`config.mk`:
```
export PLATFORM = ihp-sg13g2
export DESIGN_NAME = rv32i_mem_arbiter
export DESIGN_NICKNAME = d
export VERILOG_FILES = /design/src/rtl/rv32i_mem_arbiter_pkg.sv /design/src/rtl/rv32i_sat_counter.sv /design/src/rtl/rv32i_mem_arbiter.sv
export SDC_FILE = /design/constraint.sdc
export NUM_CORES = 1
export LEC_CHECK = 0
export ABC_AREA = 1
export BUFFER_PORTS_ARGS = -buffer_cell sg13g2_buf_2
export CAP_MARGIN = 0
export CORE_ASPECT_RATIO = 1.1
export CORE_UTILIZATION = 31
export CTS_CLUSTER_DIAMETER = 30
export DETAILED_ROUTE_END_ITERATION = 8
export PLACE_DENSITY_LB_ADDON = 0.05
export SLEW_MARGIN = 20
export SYNTH_ARGS = -nofsm -noshare
export SYNTH_HDL_FRONTEND = slang
export SYNTH_SLANG_ARGS = --single-unit
```
`constraint.sdc`:
```
create_clock -name clk_i -period 4.9 [get_ports clk_i]
set_input_delay 0.98 -clock clk_i [delete_from_list [all_inputs] [get_ports clk_i]]
set_output_delay 0.98 -clock clk_i [all_outputs]
set_load 0.02 [all_outputs]
```
`src/rtl/rv32i_mem_arbiter_pkg.sv`:
```
// Shared types and constants for the RV32I instruction/data memory arbiter.
package rv32i_mem_arbiter_pkg;

   // Arbiter FSM: one memory transaction outstanding at a time
   typedef enum logic [2:0] {
      IDLE  = 3'd0,
      D_REQ = 3'd1,
      D_RSP = 3'd2,
      F_REQ = 3'd3,
      F_RSP = 3'd4
   } mem_arb_state_t;

   // Canonical RV32I NOP (addi x0, x0, 0), inserted by the controlpath on stalls
   localparam logic [31:0] NOP_INSTR = 32'h0000_0013;

   // Byte enables for a full-word instruction fetch
   localparam logic [3:0] BE_WORD = 4'hF;

endpackage

```
`src/rtl/rv32i_sat_counter.sv`:
```
// Saturating up-counter: counts enabled cycles and sticks at all-ones.
module rv32i_sat_counter #(
   parameter int WIDTH = 32
) (
   input  logic             clk_i,
   input  logic             resetn_i,
   input  logic             en_i,
   output logic [WIDTH-1:0] count_o
);

   localparam logic [WIDTH-1:0] ONE = {{(WIDTH-1){1'b0}}, 1'b1};

   // Increment on enable until the counter reaches its maximum value
   always_ff @(posedge clk_i or negedge resetn_i) begin
      if (!resetn_i) begin
         count_o <= '0;
      end else if (en_i && (count_o != {WIDTH{1'b1}})) begin
         count_o <= count_o + ONE;
      end
   end

endmodule

```
`src/rtl/rv32i_mem_arbiter.sv`:
```
// Arbitrates a single-port memory between instruction fetch and MEM-stage
// data accesses (data first) and produces the pipeline-wide stall.
module rv32i_mem_arbiter
   import rv32i_mem_arbiter_pkg::*;
#(
   parameter int CNT_W = 32
) (
   input  logic             clk_i,
   input  logic             resetn_i,
   // instruction fetch port
   input  logic             if_req_i,
   input  logic [31:0]      if_addr_i,
   output logic [31:0]      if_rdata_o,
   output logic             if_valid_o,
   input  logic             flush_i,
   // MEM-stage data port
   input  logic             d_re_i,
   input  logic             d_we_i,
   input  logic [31:0]      d_addr_i,
   input  logic [31:0]      d_wdata_i,
   input  logic [3:0]       d_be_i,
   output logic [31:0]      d_rdata_o,
   output logic             d_valid_o,
   // unified memory
   output logic             mem_req_o,
   output logic             mem_we_o,
   output logic [31:0]      mem_addr_o,
   output logic [31:0]      mem_wdata_o,
   output logic [3:0]       mem_be_o,
   input  logic             mem_gnt_i,
   input  logic             mem_rvalid_i,
   input  logic [31:0]      mem_rdata_i,
   // pipeline control
   output logic             stall_o,
   output logic [CNT_W-1:0] stall_cnt_o
);

   mem_arb_state_t state_r;

   logic        d_done_r;
   logic        f_done_r;
   logic        discard_r;
   logic [31:0] d_buf_r;
   logic [31:0] f_buf_r;

   // request fields held while waiting for a grant
   logic        req_we_r;
   logic [31:0] req_addr_r;
   logic [31:0] req_wdata_r;
   logic [3:0]  req_be_r;

   logic d_req;
   logic d_pend;
   logic f_pend;
   logic d_bypass;
   logic f_bypass;

   assign d_req    = d_re_i | d_we_i;
   assign d_pend   = d_req & ~d_done_r;
   assign f_pend   = if_req_i & ~f_done_r & ~flush_i;
   assign d_bypass = (state_r == D_RSP) & mem_rvalid_i;
   assign f_bypass = (state_r == F_RSP) & mem_rvalid_i;

   // Response data is forwarded in the rvalid cycle, then served from the buffer
   assign d_valid_o  = d_done_r | d_bypass;
   assign d_rdata_o  = d_bypass ? mem_rdata_i : d_buf_r;
   assign if_valid_o = (f_done_r | f_bypass) & ~discard_r;
   assign if_rdata_o = f_bypass ? mem_rdata_i : f_buf_r;

   // A flushed fetch no longer holds the pipeline; the new target is fetched next
   assign stall_o = (d_req & ~d_valid_o) | (if_req_i & ~if_valid_o & ~flush_i);

   // Drive the memory request: live inputs in IDLE, captured fields while waiting
   always_comb begin
      mem_req_o   = 1'b0;
      mem_we_o    = 1'b0;
      mem_addr_o  = 32'h0;
      mem_wdata_o = 32'h0;
      mem_be_o    = 4'h0;
      case (state_r)
         IDLE: begin
            if (d_pend) begin
               mem_req_o   = 1'b1;
               mem_we_o    = d_we_i;
               mem_addr_o  = d_addr_i;
               mem_wdata_o = d_wdata_i;
               mem_be_o    = d_be_i;
            end else if (f_pend) begin
               mem_req_o   = 1'b1;
               mem_we_o    = 1'b0;
               mem_addr_o  = if_addr_i;
               mem_be_o    = BE_WORD;
            end
         end
         D_REQ, F_REQ: begin
            // a flush withdraws a fetch that has not been granted yet
            mem_req_o   = (state_r == D_REQ) ? 1'b1 : ~flush_i;
            mem_we_o    = req_we_r;
            mem_addr_o  = req_addr_r;
            mem_wdata_o = req_wdata_r;
            mem_be_o    = req_be_r;
         end
         default: ;
      endcase
   end

   // FSM: issue, wait for grant, wait for response
   always_ff @(posedge clk_i or negedge resetn_i) begin
      if (!resetn_i) begin
         state_r <= IDLE;
      end else begin
         case (state_r)
            IDLE: begin
               if (d_pend) begin
                  state_r <= mem_gnt_i ? D_RSP : D_REQ;
               end else if (f_pend) begin
                  state_r <= mem_gnt_i ? F_RSP : F_REQ;
               end
            end
            D_REQ: if (mem_gnt_i) state_r <= D_RSP;
            F_REQ: begin
               if (flush_i) begin
                  state_r <= IDLE;
               end else if (mem_gnt_i) begin
                  state_r <= F_RSP;
               end
            end
            D_RSP: if (mem_rvalid_i) state_r <= IDLE;
            F_RSP: if (mem_rvalid_i) state_r <= IDLE;
            default: state_r <= IDLE;
         endcase
      end
   end

   // Completion and discard flags; completions are forgotten once the pipeline advances
   always_ff @(posedge clk_i or negedge resetn_i) begin
      if (!resetn_i) begin
         d_done_r  <= 1'b0;
         f_done_r  <= 1'b0;
         discard_r <= 1'b0;
      end else begin
         if (!stall_o) begin
            d_done_r <= 1'b0;
         end else if (d_bypass) begin
            d_done_r <= 1'b1;
         end

         if (!stall_o || flush_i) begin
            f_done_r <= 1'b0;
         end else if (f_bypass && !discard_r) begin
            f_done_r <= 1'b1;
         end

         if (state_r == F_RSP) begin
            if (mem_rvalid_i) begin
               discard_r <= 1'b0;
            end else if (flush_i) begin
               discard_r <= 1'b1;
            end
         end
      end
   end

   // Response buffers hold load data / instruction until the pipeline takes them
   always_ff @(posedge clk_i or negedge resetn_i) begin
      if (!resetn_i) begin
         d_buf_r <= 32'h0;
         f_buf_r <= 32'h0;
      end else begin
         if (d_bypass) d_buf_r <= mem_rdata_i;
         if (f_bypass) f_buf_r <= mem_rdata_i;
      end
   end

   // Capture the IDLE-cycle request so it stays stable until granted
   always_ff @(posedge clk_i) begin
      if (state_r == IDLE) begin
         req_we_r    <= mem_we_o;
         req_addr_r  <= mem_addr_o;
         req_wdata_r <= mem_wdata_o;
         req_be_r    <= mem_be_o;
      end
   end

   rv32i_sat_counter #(
      .WIDTH (CNT_W)
   ) u_stall_cnt (
      .clk_i    (clk_i),
      .resetn_i (resetn_i),
      .en_i     (stall_o),
      .count_o  (stall_cnt_o)
   );

endmodule

```
# --- After elaboration in Yosys (flattened, before gate mapping) ---
# Cells that the tools add are included.
word_totals:
  register_bits: 171
  out_inout_bits: 169
  elab_cells: 84
classes:
  add_sub_neg: 1
  n_eq_ne: 10
  n_mux: 31
  bitwise: 19
  reduce_logical: 12
ops:
  columns: ["cell", "count"]
  rows:
  - ["two-way mux 32 bit", 5]
  - ["one-hot mux 32 bit (2 select lines)", 2]
  - ["adder 32 x 1 -> 32 bit (second input constant)", 1]
  - ["inequality test 32 bit (second input constant)", 1]
  - ["two-way mux 3 bit", 7]
  - ["one-hot mux 3 bit (4 select lines)", 1]
  - ["two-way mux 1 bit", 10]
  - ["AND 1 bit", 9]
  - ["two-way mux 4 bit", 2]
  - ["one-hot mux 4 bit (2 select lines)", 1]
  - ["== test 3 x 2 -> 1 bit (second input constant)", 2]
  - ["inequality test 3 bit (second input constant)", 2]
  - ["inverter 1 bit", 6]
  - ["inequality test 2 x 1 -> 1 bit (second input constant)", 2]
  - ["bitwise OR 1 bit", 4]
  - ["one-hot mux 1 bit (2 select lines)", 2]
  - ["AND reduction 4 bit", 1]
  - ["nonzero test 2 bit", 2]
  - ["OR reduction 2 bit", 2]
  - ["== test 3 x 1 -> 1 bit (second input constant)", 1]
  - ["== test 3 bit (second input constant)", 1]
  - ["zero test 3 bit", 1]
  - ["logical AND 1 bit", 2]
  - ["zero test 1 bit", 2]
  - ["4 further kinds", 4]

# --- Depth between registers and ports, before layout ---
# Gate-level depths: netlist of the first run.
depth:
  word_depth: 11
  mapped_depth: 14

# --- Cells and area by module ---
# From an unflattened synthesis of the first run, not the netlist that was laid out.
hier_totals:
  hier_cells: 1070
  hier_area_um2: 15857.8
by_module_without_submodules:
  columns: ["module", "n_inst", "cells_per_inst", "area_each_um2", "seq_area_each_um2"]
  rows:
  - ["rv32i_mem_arbiter", 1, 859, 12702.6, 6809.4]
  - ["rv32i_sat_counter", 1, 211, 3155.2, 1567.6]

# --- Least setup slack after synthesis of the first run ---
# No wires, ideal clock.
synth_path:
  kind: "input to output"
  start: "in d_re_i"
  end: "out mem_addr_o[14]"
  t_arrival_ns: 2.000
  t_required_ns: 3.920
  path_slack_ns: 1.920
  cell_stages: 7
  path_buffers: 1
  cell_sequence: "or2_1 -> nand2_1 -> inv_1 -> nor2_1 -> inv_1 -> buf_1 -> o21ai_1"
synth_via:
  elab_chain_cells: 4
synth_lines:
  columns: ["element", "line_no", "rtl"]
  rows:
  - ["start, declared", "rv32i_mem_arbiter.sv:17", "input logic d_re_i,"]
  - ["bitwise OR 1 bit", "rv32i_mem_arbiter.sv:58", "assign d_req = d_re_i | d_we_i;"]
  - ["AND 1 bit", "rv32i_mem_arbiter.sv:59", "assign d_pend = d_req & ~d_done_r;"]
  - ["two-way mux 32 bit", "rv32i_mem_arbiter.sv:82", "if (d_pend) begin"]
  - ["one-hot mux 32 bit (2 select lines)", "rv32i_mem_arbiter.sv:80", "case (state_r)"]
  - ["end, declared", "rv32i_mem_arbiter.sv:27", "output logic [31:0] mem_addr_o,"]
# No other way between the ends.

# --- Worst setup path in the final report of the first run ---
layout_path:
  start: "in d_we_i"
  end: "out mem_wdata_o[2]"
layout_via:
  elab_chain_cells: 4
layout_lines:
  columns: ["element", "line_no", "rtl"]
  rows:
  - ["start, declared", "rv32i_mem_arbiter.sv:18", "input logic d_we_i,"]
  - ["bitwise OR 1 bit", "rv32i_mem_arbiter.sv:58", null]
  - ["AND 1 bit", "rv32i_mem_arbiter.sv:59", null]
  - ["two-way mux 32 bit", "rv32i_mem_arbiter.sv:82", null]
  - ["one-hot mux 32 bit (2 select lines)", "rv32i_mem_arbiter.sv:80", null]
  - ["end, declared", "rv32i_mem_arbiter.sv:28", "output logic [31:0] mem_wdata_o,"]
# No other way between the ends.

==> implementation parameters, run 1 <==
Parameter                              Value

Routing
  Wire length per cell after detailed routing ... 26.7 microns
  1st-pass router iterations ... 5
  Wire length on Metal4 ... 351 microns
  Metal2 wire length ... 18.8 mm
  Detailed-route wire length ... 35.6 mm
  Post-route antenna net violation count ... 0
  Top routing layer in use ... Metal4
  Detail Route Metal3 WL ... 16.4 mm
  Number of DRC markers in iteration 0 ... 270
  Residual DRC ... 0
  DR vias/cell ... 5.24
  Overall via count from detail_route ... 6995

Final layout
  Fraction of layout instances using a drive strength above 1 ... 0.274
  Diode count ... 0
  Number of nets at the end of the flow ... 1465
  Final design instance area without fill ... 0.0192 sq mm
  Area growth from synthesis to layout ... 35.2%

Clock network
  Clock sink total ... 171
  Clock root buffer ... buf_8
  Inserted Clock Buffers ... 49
  Hold buffer count at cts ... 0
  Clock transition at path regs ... 0.03 ns
  Number of buffers between clock root and the deepest sink ... 3
  CTS tree ... built
  Deepest level of the CTS H-tree ... 5
  Worst-skew pair later-pin latency ... 0.37 ns
  Number of instances resized during post-cts repair ... 0
  Post-CTS Setup Repair Bufs ... 0

Global route
  Vias in the first global route ... 7520
  Pin count of the biggest net entering global routing ... 17
  Antenna violations before repair ... 0
  Wire length of the first global-routing pass ... 52.9 mm
  Sum of overflow across all layers after global routing ... 0
  Total routing usage reported by global routing ... 0.0747

STA
  Pins over their fanout limit ... 1
  Clock period minus worst slack ... 3.53 ns
  Remaining max-slew budget at the tightest pin ... 0.861
  Number of hold violations in the final report ... 0
  Final worst setup slack ... 1.37 ns
  Setup repair after global routing missed its margin ... no
  Maximum clock frequency ... 0.283 GHz
  Final-report max-slew violation count ... 0
  Aggregate negative setup slack ... 0 ns
  Setup Skew ... 0.00859 ns
  Final clock period utilization by the worst path ... 0.721
  Total of endpoints with negative setup slack in the final report ... 0
  Least-Margin Pin Slew ... 0.348 ns

Die
  Die W ... 239 microns
  FP Rows ... 59
  Num ports ... 309
  Core Area ... 0.0454 sq mm
  Die Y ... 260 microns
  Area enclosed by the die boundary ... 0.0621 sq mm
  Effective utilization at floorplan ... 0.313
  # Taps ... 0

Run status
  Failing checks ... fanout limit
  Status ... finished, violations left

Place
  Placement Cell Area ... 0.0177 sq mm
  Port bufs ... 308
  Setup WS pre-CTS ... 1.34 ns
  Gp weighted congestion ... 0.572
  Post-detailed-placement half-perimeter wirelength ... 28.8 mm

Critical path
  Sort of element at the end of the critical path ... primary output
  Required time worst endpoint ... 3.92 ns
  Worst path max stage delay ... 0.30 ns
  Worst path arrival time ... 2.55 ns
  Crit path max fanout ... 8
  Critical-path top delay cell ... nor2_1
  Most numerous cell on the critical path ... buf_1
  FF-to-FF path depth ... 13
  Ordered cell list for the critical path ... buf_2 -> or2_1 -> nand2_1 -> nor2_1 -> buf_1 -> buf_1 -> buf_1 -> nand2_1 -> o21ai_1 -> buf_2
  WS Path Type ... in -> out
  Crit start category ... primary input

Synth
  Number of storage elements in the synthesis netlist ... 171
  Synthesized instance count ... 870
  Area of the mapped netlist ... 0.0142 sq mm
  Post-synthesis area per instance ... 16.3 sq um
  Warnings, synthesis ... 1
  Count of distinct cell types in the synthesized netlist ... 27
  Leading cell types by total area after synthesis ... dfrbpq_1, o21ai_1, nand2_1
  Sequential cell area fraction in the yosys report ... 0.589
  Share of the synthesized area in the top cell type ... 0.589
  Most area-hungry cell type in the Yosys netlist ... dfrbpq_1

Power and ir drop
  Total leakage power ... 1730 nW
  Worst vdd rail ir drop ... 9650 uV
  Pwr per Cell Area ... 321 mW/mm^2

Job
  Max cap viols ... 0

Min path
  Number of cells on the worst hold path ... 2
  Kind of path behind the tightest hold check ... reg -> reg
==> power by group <==
group / internal (W) / switching, W / total [W]
clock: 0.000975 / 0.000463 / 0.00144
sequential: 0.00266 / 0.000109 / 0.00276
combinational: 0.000694 / 0.00128 / 0.00197
total: 0.00432 / 0.00185 / 0.00618
==> metrics by stage <==
stage          instances  power, W   util  hold WS [ns]
2_1_floorplan        938   0.00394      -         0.262
3_3_place_gp        1274   0.00479  0.389         0.273
3_5_place_dp        1274   0.00478  0.389         0.277
4_1_cts             1334   0.00625  0.424         0.284
5_1_grt             1334   0.00652  0.424         0.297
6_report            1334   0.00618  0.424         0.280
==> logic make-up (layout without fill, tap and decap cells) <==
| kind of cell | Yosys count | after routing | synth area share |
|---|---|---|---|
| other | 1 | 69 | 0.000510 |
| multiplexers | 16 | 16 | 0.0204 |
| XOR/XNOR | 14 | 14 | 0.0143 |
| buffers and inverters | 183 | 579 | 0.0790 |
| flip-flops | 171 | 171 | 0.589 |
| AND/OR/NAND/NOR | 225 | 225 | 0.126 |
| AO/OA/AOI/OAI | 260 | 260 | 0.171 |
==> state kept, by name (all words and copies together) (netlist names) <==
register	flops
req_we_r	1
req_addr_r	32
req_wdata_r	32
req_be_r	4
d_buf_r	32
f_buf_r	32
f_done_r	1
state_r	3
u_stall_cnt.count_o	32
d_done_r	1
discard_r	1
==> per-layer routing <==
metal   global-route usage  vias to the layer above
Metal5                   0                        -
Metal1                   -                     3824
Metal3               0.126                       46
Metal2               0.178                     3125
Metal4                   0                        0
==> cell usage in the layout (no fill, tap or decap), drive strengths merged, types with 2 or more instances in the layout <==
cell type  instances
a21oi             45
a21o               2
dfrbpq           171
nand2b             7
o21ai            179
nor2b              7
a22oi             34
xnor2             13
nand3             11
nand4              6
buf              429
inv              150
nor3              15
nand3b             3
mux2              16
tiehi             69
nor2              57
nand2            116
==> layout make-up <==
class | count | area [sq um]
Inverter | 139 | 757
Fill cell | 2896 | 26200
Multi-Input combinational cell | 515 | 4720
Sequential cell | 171 | 8380
Timing Repair Buffer | 380 | 3320
Clock inverter | 11 | 59.9
Clock buffer | 49 | 1500
Tie cell | 69 | 501
==> Yosys cell counts <==
| cell type | instances |
|---|---|
| a21o_1 | 2 |
| nand4_1 | 6 |
| buf_4 | 2 |
| dfrbpq_1 | 171 |
| a22oi_1 | 34 |
| xnor2_1 | 13 |
| nor3_1 | 11 |
| tiehi | 1 |
| mux2_1 | 16 |
| xor2_1 | 1 |
| nor2_1 | 56 |
| nor2b_1 | 7 |
| nand2_2 | 3 |
| nand2b_1 | 7 |
| nand2_1 | 113 |
| or2_1 | 1 |
| nor4_1 | 1 |
| nand3_1 | 11 |
| a21oi_1 | 45 |
| and2_1 | 1 |
| inv_1 | 139 |
| nor3_2 | 4 |
| o21ai_1 | 179 |
| nand3b_1 | 3 |
| buf_8 | 2 |
| nor2_2 | 1 |
| buf_1 | 40 |
==> final timing paths <==
path	start	endpoint	slack [ns]
min reg2reg	discard_r$_DFFE_PN0P_	discard_r$_DFFE_PN0P_	0.28
min in group asynchronous	resetn_i	u_stall_cnt.count_o[6]$_DFFE_PN0P_	0.82
max reg2reg	u_stall_cnt.count_o[0]$_DFFE_PN0P_	u_stall_cnt.count_o[1]$_DFFE_PN0P_	2.01
max in group asynchronous	resetn_i	d_buf_r[9]$_DFF_PN0_	3.08
max	d_we_i	mem_wdata_o[2]	1.37
min	discard_r$_DFFE_PN0P_	discard_r$_DFFE_PN0P_	0.28
==> worst max-delay path: cells and delay by family <==
kind                   cells  cell delay, ns
AO/OA/AOI/OAI              1            0.07
buffers and inverters      5            0.80
AND/OR/NAND/NOR            4            0.69
Note: power is estimated with default switching activity, not from simulation.
==> inputs of run 2 (changes only) <==
==> constraint.sdc (replaced) <==
create_clock -name clk_i -period 3.43 [get_ports clk_i]
set_input_delay 0.686 -clock clk_i [delete_from_list [all_inputs] [get_ports clk_i]]
set_output_delay 0.686 -clock clk_i [all_outputs]
set_load 0.02 [all_outputs]
==> implementation parameters, run 2 (synthesis results as in run 1) <==
Parameter                              Value

STA
  Setup repair after global routing missed its margin ... no
  Clock period minus worst slack ... 2.87 ns
  Remaining max-slew budget at the tightest pin ... 0.868
  Aggregate negative setup slack ... 0 ns
  Final-report max-slew violation count ... 0
  Final worst setup slack ... 0.561 ns
  Least-Margin Pin Slew ... 0.330 ns
  Final clock period utilization by the worst path ... 0.836
  Maximum clock frequency ... 0.349 GHz
  Setup Skew ... 0.0101 ns
  Total of endpoints with negative setup slack in the final report ... 0
  Pins over their fanout limit ... 1
  Number of hold violations in the final report ... 0

Final layout
  Most frequent standard cell in the layout excluding fill and tap cells ... buf_2
  Diode count ... 0
  Area growth from synthesis to layout ... 35.3%
  Fraction of layout instances using a drive strength above 1 ... 0.274
  Final non-filler cell total ... 1336
  Most frequent cells in the layout ... buf_2, o21ai_1, dfrbpq_1
  Number of nets at the end of the flow ... 1467

Place
  Instance count after placement with tap cells included ... 1276
  Post-detailed-placement half-perimeter wirelength ... 28.7 mm
  Setup WS pre-CTS ... 0.568 ns
  Port bufs ... 308
  Gp weighted congestion ... 0.567

Clock network
  Number of instances resized during post-cts repair ... 0
  CTS tree ... built
  Deepest level of the CTS H-tree ... 5
  Clock root buffer ... buf_8
  Clock transition at path regs ... 0.03 ns
  Post-CTS Setup Repair Bufs ... 0
  Hold buffer count at cts ... 0
  Number of buffers between clock root and the deepest sink ... 3
  Clock sink total ... 171
  Worst-skew pair later-pin latency ... 0.37 ns
  Inserted Clock Buffers ... 49

Routing
  1st-pass router iterations ... 4
  Post-route antenna net violation count ... 0
  Residual DRC ... 0
  DR vias/cell ... 5.19
  Number of DRC markers in iteration 0 ... 273
  Overall via count from detail_route ... 6939
  Wire length per cell after detailed routing ... 26.6 microns
  Detailed-route wire length ... 35.5 mm

Critical path
  Worst path arrival time ... 2.18 ns
  WS Path Type ... reg -> out
  Sort of element at the end of the critical path ... primary output
  Crit start category ... flip-flop
  Required time worst endpoint ... 2.74 ns
  Crit path max fanout ... 8

Global route
  Pin count of the biggest net entering global routing ... 17
  Sum of overflow across all layers after global routing ... 0
  Vias in the first global route ... 7480
  Wire length of the first global-routing pass ... 52.8 mm
  Antenna violations before repair ... 0
  Total routing usage reported by global routing ... 0.0748

Die
  FP Rows ... 59
  Die Y ... 260 microns
  Core Area ... 0.0454 sq mm
  Area enclosed by the die boundary ... 0.0621 sq mm
  Die W ... 239 microns
  Effective utilization at floorplan ... 0.313
  Num ports ... 309
  # Taps ... 0

Power and ir drop
  Total leakage power ... 1730 nW
  Total power after layout ... 0.00884 W
  Worst vdd rail ir drop ... 8440 uV
  Pwr per Cell Area ... 459 mW/mm^2

Job
  Max cap viols ... 0

Run status
  Status ... finished, violations left
  Failing checks ... fanout limit

Min path
  Kind of path behind the tightest hold check ... reg -> reg
-- run 2: cell types whose count changed in the layout (fill, tap and decap cells not counted) --
cell   change
buf_1      +1
buf_2      +1
-- run 2: worst max-delay path: stages, from the launching register on --
cell and delay [ns]:
dfrbpq_1 0.20, inv_1 0.07, nand2_1 0.10, nor2_1 0.11, buf_1 0.20, inv_1 0.09, nor2_1 0.17, buf_2 0.18
buf_1 0.19, buf_1 0.20, nand2_1 0.13, o21ai_1 0.07, buf_2 0.13
-- run 2: path summary, 6_finish.rpt --
path / startpoint / endpoint / slack [ns] / cells past startpoint
min reg2reg: discard_r$_DFFE_PN0P_ / discard_r$_DFFE_PN0P_ / 0.28 / 2
max: state_r[1]$_DFFE_PN0P_ / mem_wdata_o[10] / 0.56 / 12
max in group asynchronous: resetn_i / d_buf_r[11]$_DFF_PN0_ / 2.13 / 4
min in group asynchronous: resetn_i / u_stall_cnt.count_o[6]$_DFFE_PN0P_ / 0.55 / 1
max reg2reg: u_stall_cnt.count_o[0]$_DFFE_PN0P_ / u_stall_cnt.count_o[2]$_DFFE_PN0P_ / 0.76 / 13
min: discard_r$_DFFE_PN0P_ / discard_r$_DFFE_PN0P_ / 0.28 / 2
-- run 2: report_power, final --
group	switching (W)	total, W	internal (W)
combinational	0.00182	0.00282	0.000997
clock	0.000675	0.00207	0.00139
sequential	0.000154	0.00395	0.00379
total	0.00265	0.00884	0.00618
-- run 2: layer usage --
metal   wire, microns  share of wire  vias up  track usage
Metal1              -              -     3833            -
Metal2          18800           0.53     3058        0.176
Metal3          16300           0.46       48        0.127
Metal4            363          0.010        0     0.000909
Metal5              0              0        -            0
-- run 2: per-stage QoR --
stage | utilization | instance area (sq um) | hold WS (ns)
floorplan | - | 14700 | 0.262
global placement | 0.390 | 17700 | 0.273
detailed placement | 0.390 | 17700 | 0.279
CTS | 0.424 | 19200 | 0.287
global route | 0.424 | 19200 | 0.303
finish | 0.424 | 19200 | 0.285
-- run 2: area by class of cell --
cell class / count / area (sq um)
inverter: 139 / 757
fill: 2880 / 26100
clock buffer: 49 / 1500
sequential: 171 / 8380
clock inverter: 11 / 59.9
timing repair buffer: 382 / 3330
tie: 69 / 501
multi-input combinational: 515 / 4720
==> inputs of run 3 (changes only) <==
--- a/config.mk
+++ b/config.mk
@@ -5,7 +5,7 @@
 export SDC_FILE = /design/constraint.sdc
 export NUM_CORES = 1
 export LEC_CHECK = 0
-export ABC_AREA = 1
+export ABC_AREA = 0
 export BUFFER_PORTS_ARGS = -buffer_cell sg13g2_buf_2
 export CAP_MARGIN = 0
 export CORE_ASPECT_RATIO = 1.1
==> constraint.sdc (replaced) <==
create_clock -name clk_i -period 3 [get_ports clk_i]
set_input_delay 0.6 -clock clk_i [delete_from_list [all_inputs] [get_ports clk_i]]
set_output_delay 0.6 -clock clk_i [all_outputs]
set_load 0.02 [all_outputs]
==> implementation parameters, run 3 <==
Parameter                              Value

Final layout
  Diode count ... 0
  Area growth from synthesis to layout ... 34.1%
  Number of nets at the end of the flow ... 1411
  Most frequent cells in the layout ... buf_2, dfrbpq_1, a22oi_1
  Final non-filler cell total ... 1280
  Most frequent standard cell in the layout excluding fill and tap cells ... buf_2
  Fraction of layout instances using a drive strength above 1 ... 0.284

Critical path
  Source of the worst register-to-register timing path ... state_r[2]$_DFFE_PN0P_
  Sort of element at the end of the critical path ... primary output
  Setup crit end ... mem_wdata_o[11]
  Critical register-to-register path endpoint ... u_stall_cnt.count_o[9]$_DFFE_PN0P_
  Worst path arrival time ... 1.92 ns
  Crit path max fanout ... 8
  R2R Setup Slk ... 1.03 ns
  FF-to-FF path depth ... 8
  Required time worst endpoint ... 2.40 ns
  Crit start category ... flip-flop
  Timing startpoint of the critical path ... state_r[0]$_DFFE_PN0P_
  WS Path Type ... reg -> out

Clock network
  Clock sink total ... 171
  CTS tree ... built
  Number of instances resized during post-cts repair ... 0
  Worst-skew pair later-pin latency ... 0.37 ns
  Inserted Clock Buffers ... 49
  Clock root buffer ... buf_8
  Clock transition at path regs ... 0.03 ns
  Post-CTS Setup Repair Bufs ... 0
  Number of buffers between clock root and the deepest sink ... 3
  Deepest level of the CTS H-tree ... 5
  Hold buffer count at cts ... 0

Synth
  Synth cell count leaders ... dfrbpq_1, a22oi_1, inv_1
  Sequential cell area fraction in the yosys report ... 0.569
  Most area-hungry cell type in the Yosys netlist ... dfrbpq_1
  Synthesized instance count ... 809
  Count of distinct cell types in the synthesized netlist ... 29
  Area of the mapped netlist ... 0.0147 sq mm
  Share of the synthesized area in the top cell type ... 0.569
  Post-synthesis area per instance ... 18.2 sq um
  Most instantiated library cell after synthesis ... dfrbpq_1
  Leading cell types by total area after synthesis ... dfrbpq_1, a22oi_1, mux2_1
  Most frequently used flop master after synthesis ... dfrbpq_1
  Warnings, synthesis ... 1
  Number of storage elements in the synthesis netlist ... 171

STA
  Total of endpoints with negative setup slack in the final report ... 0
  Final clock period utilization by the worst path ... 0.839
  Setup repair after global routing missed its margin ... no
  Setup Skew ... 0.00444 ns
  Number of hold violations in the final report ... 0
  Least-Margin Pin Slew ... 0.325 ns
  Pins over their fanout limit ... 1
  Aggregate negative setup slack ... 0 ns
  Remaining max-slew budget at the tightest pin ... 0.870
  Final-report max-slew violation count ... 0
  Clock period minus worst slack ... 2.52 ns
  Maximum clock frequency ... 0.397 GHz

Routing
  DR vias/cell ... 5.57
  1st-pass router iterations ... 4
  Number of DRC markers in iteration 0 ... 284
  Post-route antenna net violation count ... 0
  Residual DRC ... 0
  Wire length per cell after detailed routing ... 29.5 microns
  Overall via count from detail_route ... 7129
  Detailed-route wire length ... 37.7 mm

Die
  Die W ... 243 microns
  FP Rows ... 60
  Core Area ... 0.0470 sq mm
  Num ports ... 309
  Area enclosed by the die boundary ... 0.0640 sq mm
  Die Y ... 264 microns
  # Taps ... 0
  Effective utilization at floorplan ... 0.313

Global route
  Vias in the first global route ... 7757
  Wire length of the first global-routing pass ... 55.5 mm
  Pin count of the biggest net entering global routing ... 17
  Total routing usage reported by global routing ... 0.0766
  Antenna violations before repair ... 0
  Sum of overflow across all layers after global routing ... 0

Place
  Post-detailed-placement half-perimeter wirelength ... 30.1 mm
  Instance count after placement with tap cells included ... 1220
  Port bufs ... 308
  Gp weighted congestion ... 0.581

Run status
  Failing checks ... fanout limit
  Status ... finished, violations left

Job
  Max cap viols ... 0

Power and ir drop
  Worst vdd rail ir drop ... 13100 uV
  Total leakage power ... 1820 nW
  Pwr per Cell Area ... 527 mW/mm^2
  Total power after layout ... 0.0104 W

Min path
  Start point of the worst min-delay path ... u_stall_cnt.count_o[9]$_DFFE_PN0P_
  Kind of path behind the tightest hold check ... reg -> reg
[run 3: layout make-up]
class                   instances  area, sq um
fillers                      2931        27300
flip-flops and latches        171         8380
multi-input cells             457         5140
repair buffers                404         3500
clock buffers                  49         1500
inverters                     119          648
tie cells                      69          501
clock inverters                11         59.9
[run 3: worst max-delay path, stage by stage, from the launching register on]
cell      delay, ns
dfrbpq_1       0.18
buf_1          0.16
nor2b_1        0.32
buf_1          0.23
buf_1          0.20
buf_1          0.21
a22oi_1        0.11
inv_1          0.04
buf_2          0.10
[run 3: how the worst min path moves through the flow]
stage / endpoint / slack, ns / depth (start not counted)
after global placement: req_addr_r[9]$_DFFE_PP_ / 0.28 / 2
after CTS: f_done_r$_DFFE_PN0P_ / 0.29 / 2
after floorplan: req_addr_r[0]$_DFFE_PP_ / 0.26 / 2
after global routing: f_done_r$_DFFE_PN0P_ / 0.30 / 2
after detailed placement: f_done_r$_DFFE_PN0P_ / 0.28 / 2
final: u_stall_cnt.count_o[9]$_DFFE_PN0P_ / 0.28 / 1
[run 3: routing by layer]
layer   wire [microns]  track usage
Metal2           18200        0.167
Metal3           19000        0.140
Metal4             467      0.00122
Metal5               0            0
[run 3: where the power goes]
group	switching (W)	internal [W]	total, W
Sequential	0.000263	0.00434	0.00460
Clock	0.000771	0.00159	0.00236
Combinational	0.00208	0.00135	0.00342
Total	0.00311	0.00728	0.0104
[run 3: kinds of logic after synthesis]
| family | Yosys count | synth area share |
|---|---|---|
| AOI/OAI and AO/OA | 208 | 0.145 |
| xor gates and xnor gates | 32 | 0.0316 |
| buffers and inverters | 180 | 0.0813 |
| DFF | 171 | 0.569 |
| muxes | 66 | 0.0814 |
| other | 1 | 0.000493 |
| and+or+nand+nor | 151 | 0.0908 |
[run 3: metrics by stage]
step | utilization | instance area, sq um | hold slack, ns | setup slack, ns
2_1_floorplan | - | 15200 | 0.264 | 0.893
3_3_place_gp | 0.386 | 18200 | 0.279 | 0.547
3_5_place_dp | 0.386 | 18200 | 0.278 | 0.530
4_1_cts | 0.420 | 19700 | 0.286 | 0.394
5_1_grt | 0.420 | 19700 | 0.302 | 0.240
6_report | 0.420 | 19700 | 0.284 | 0.484
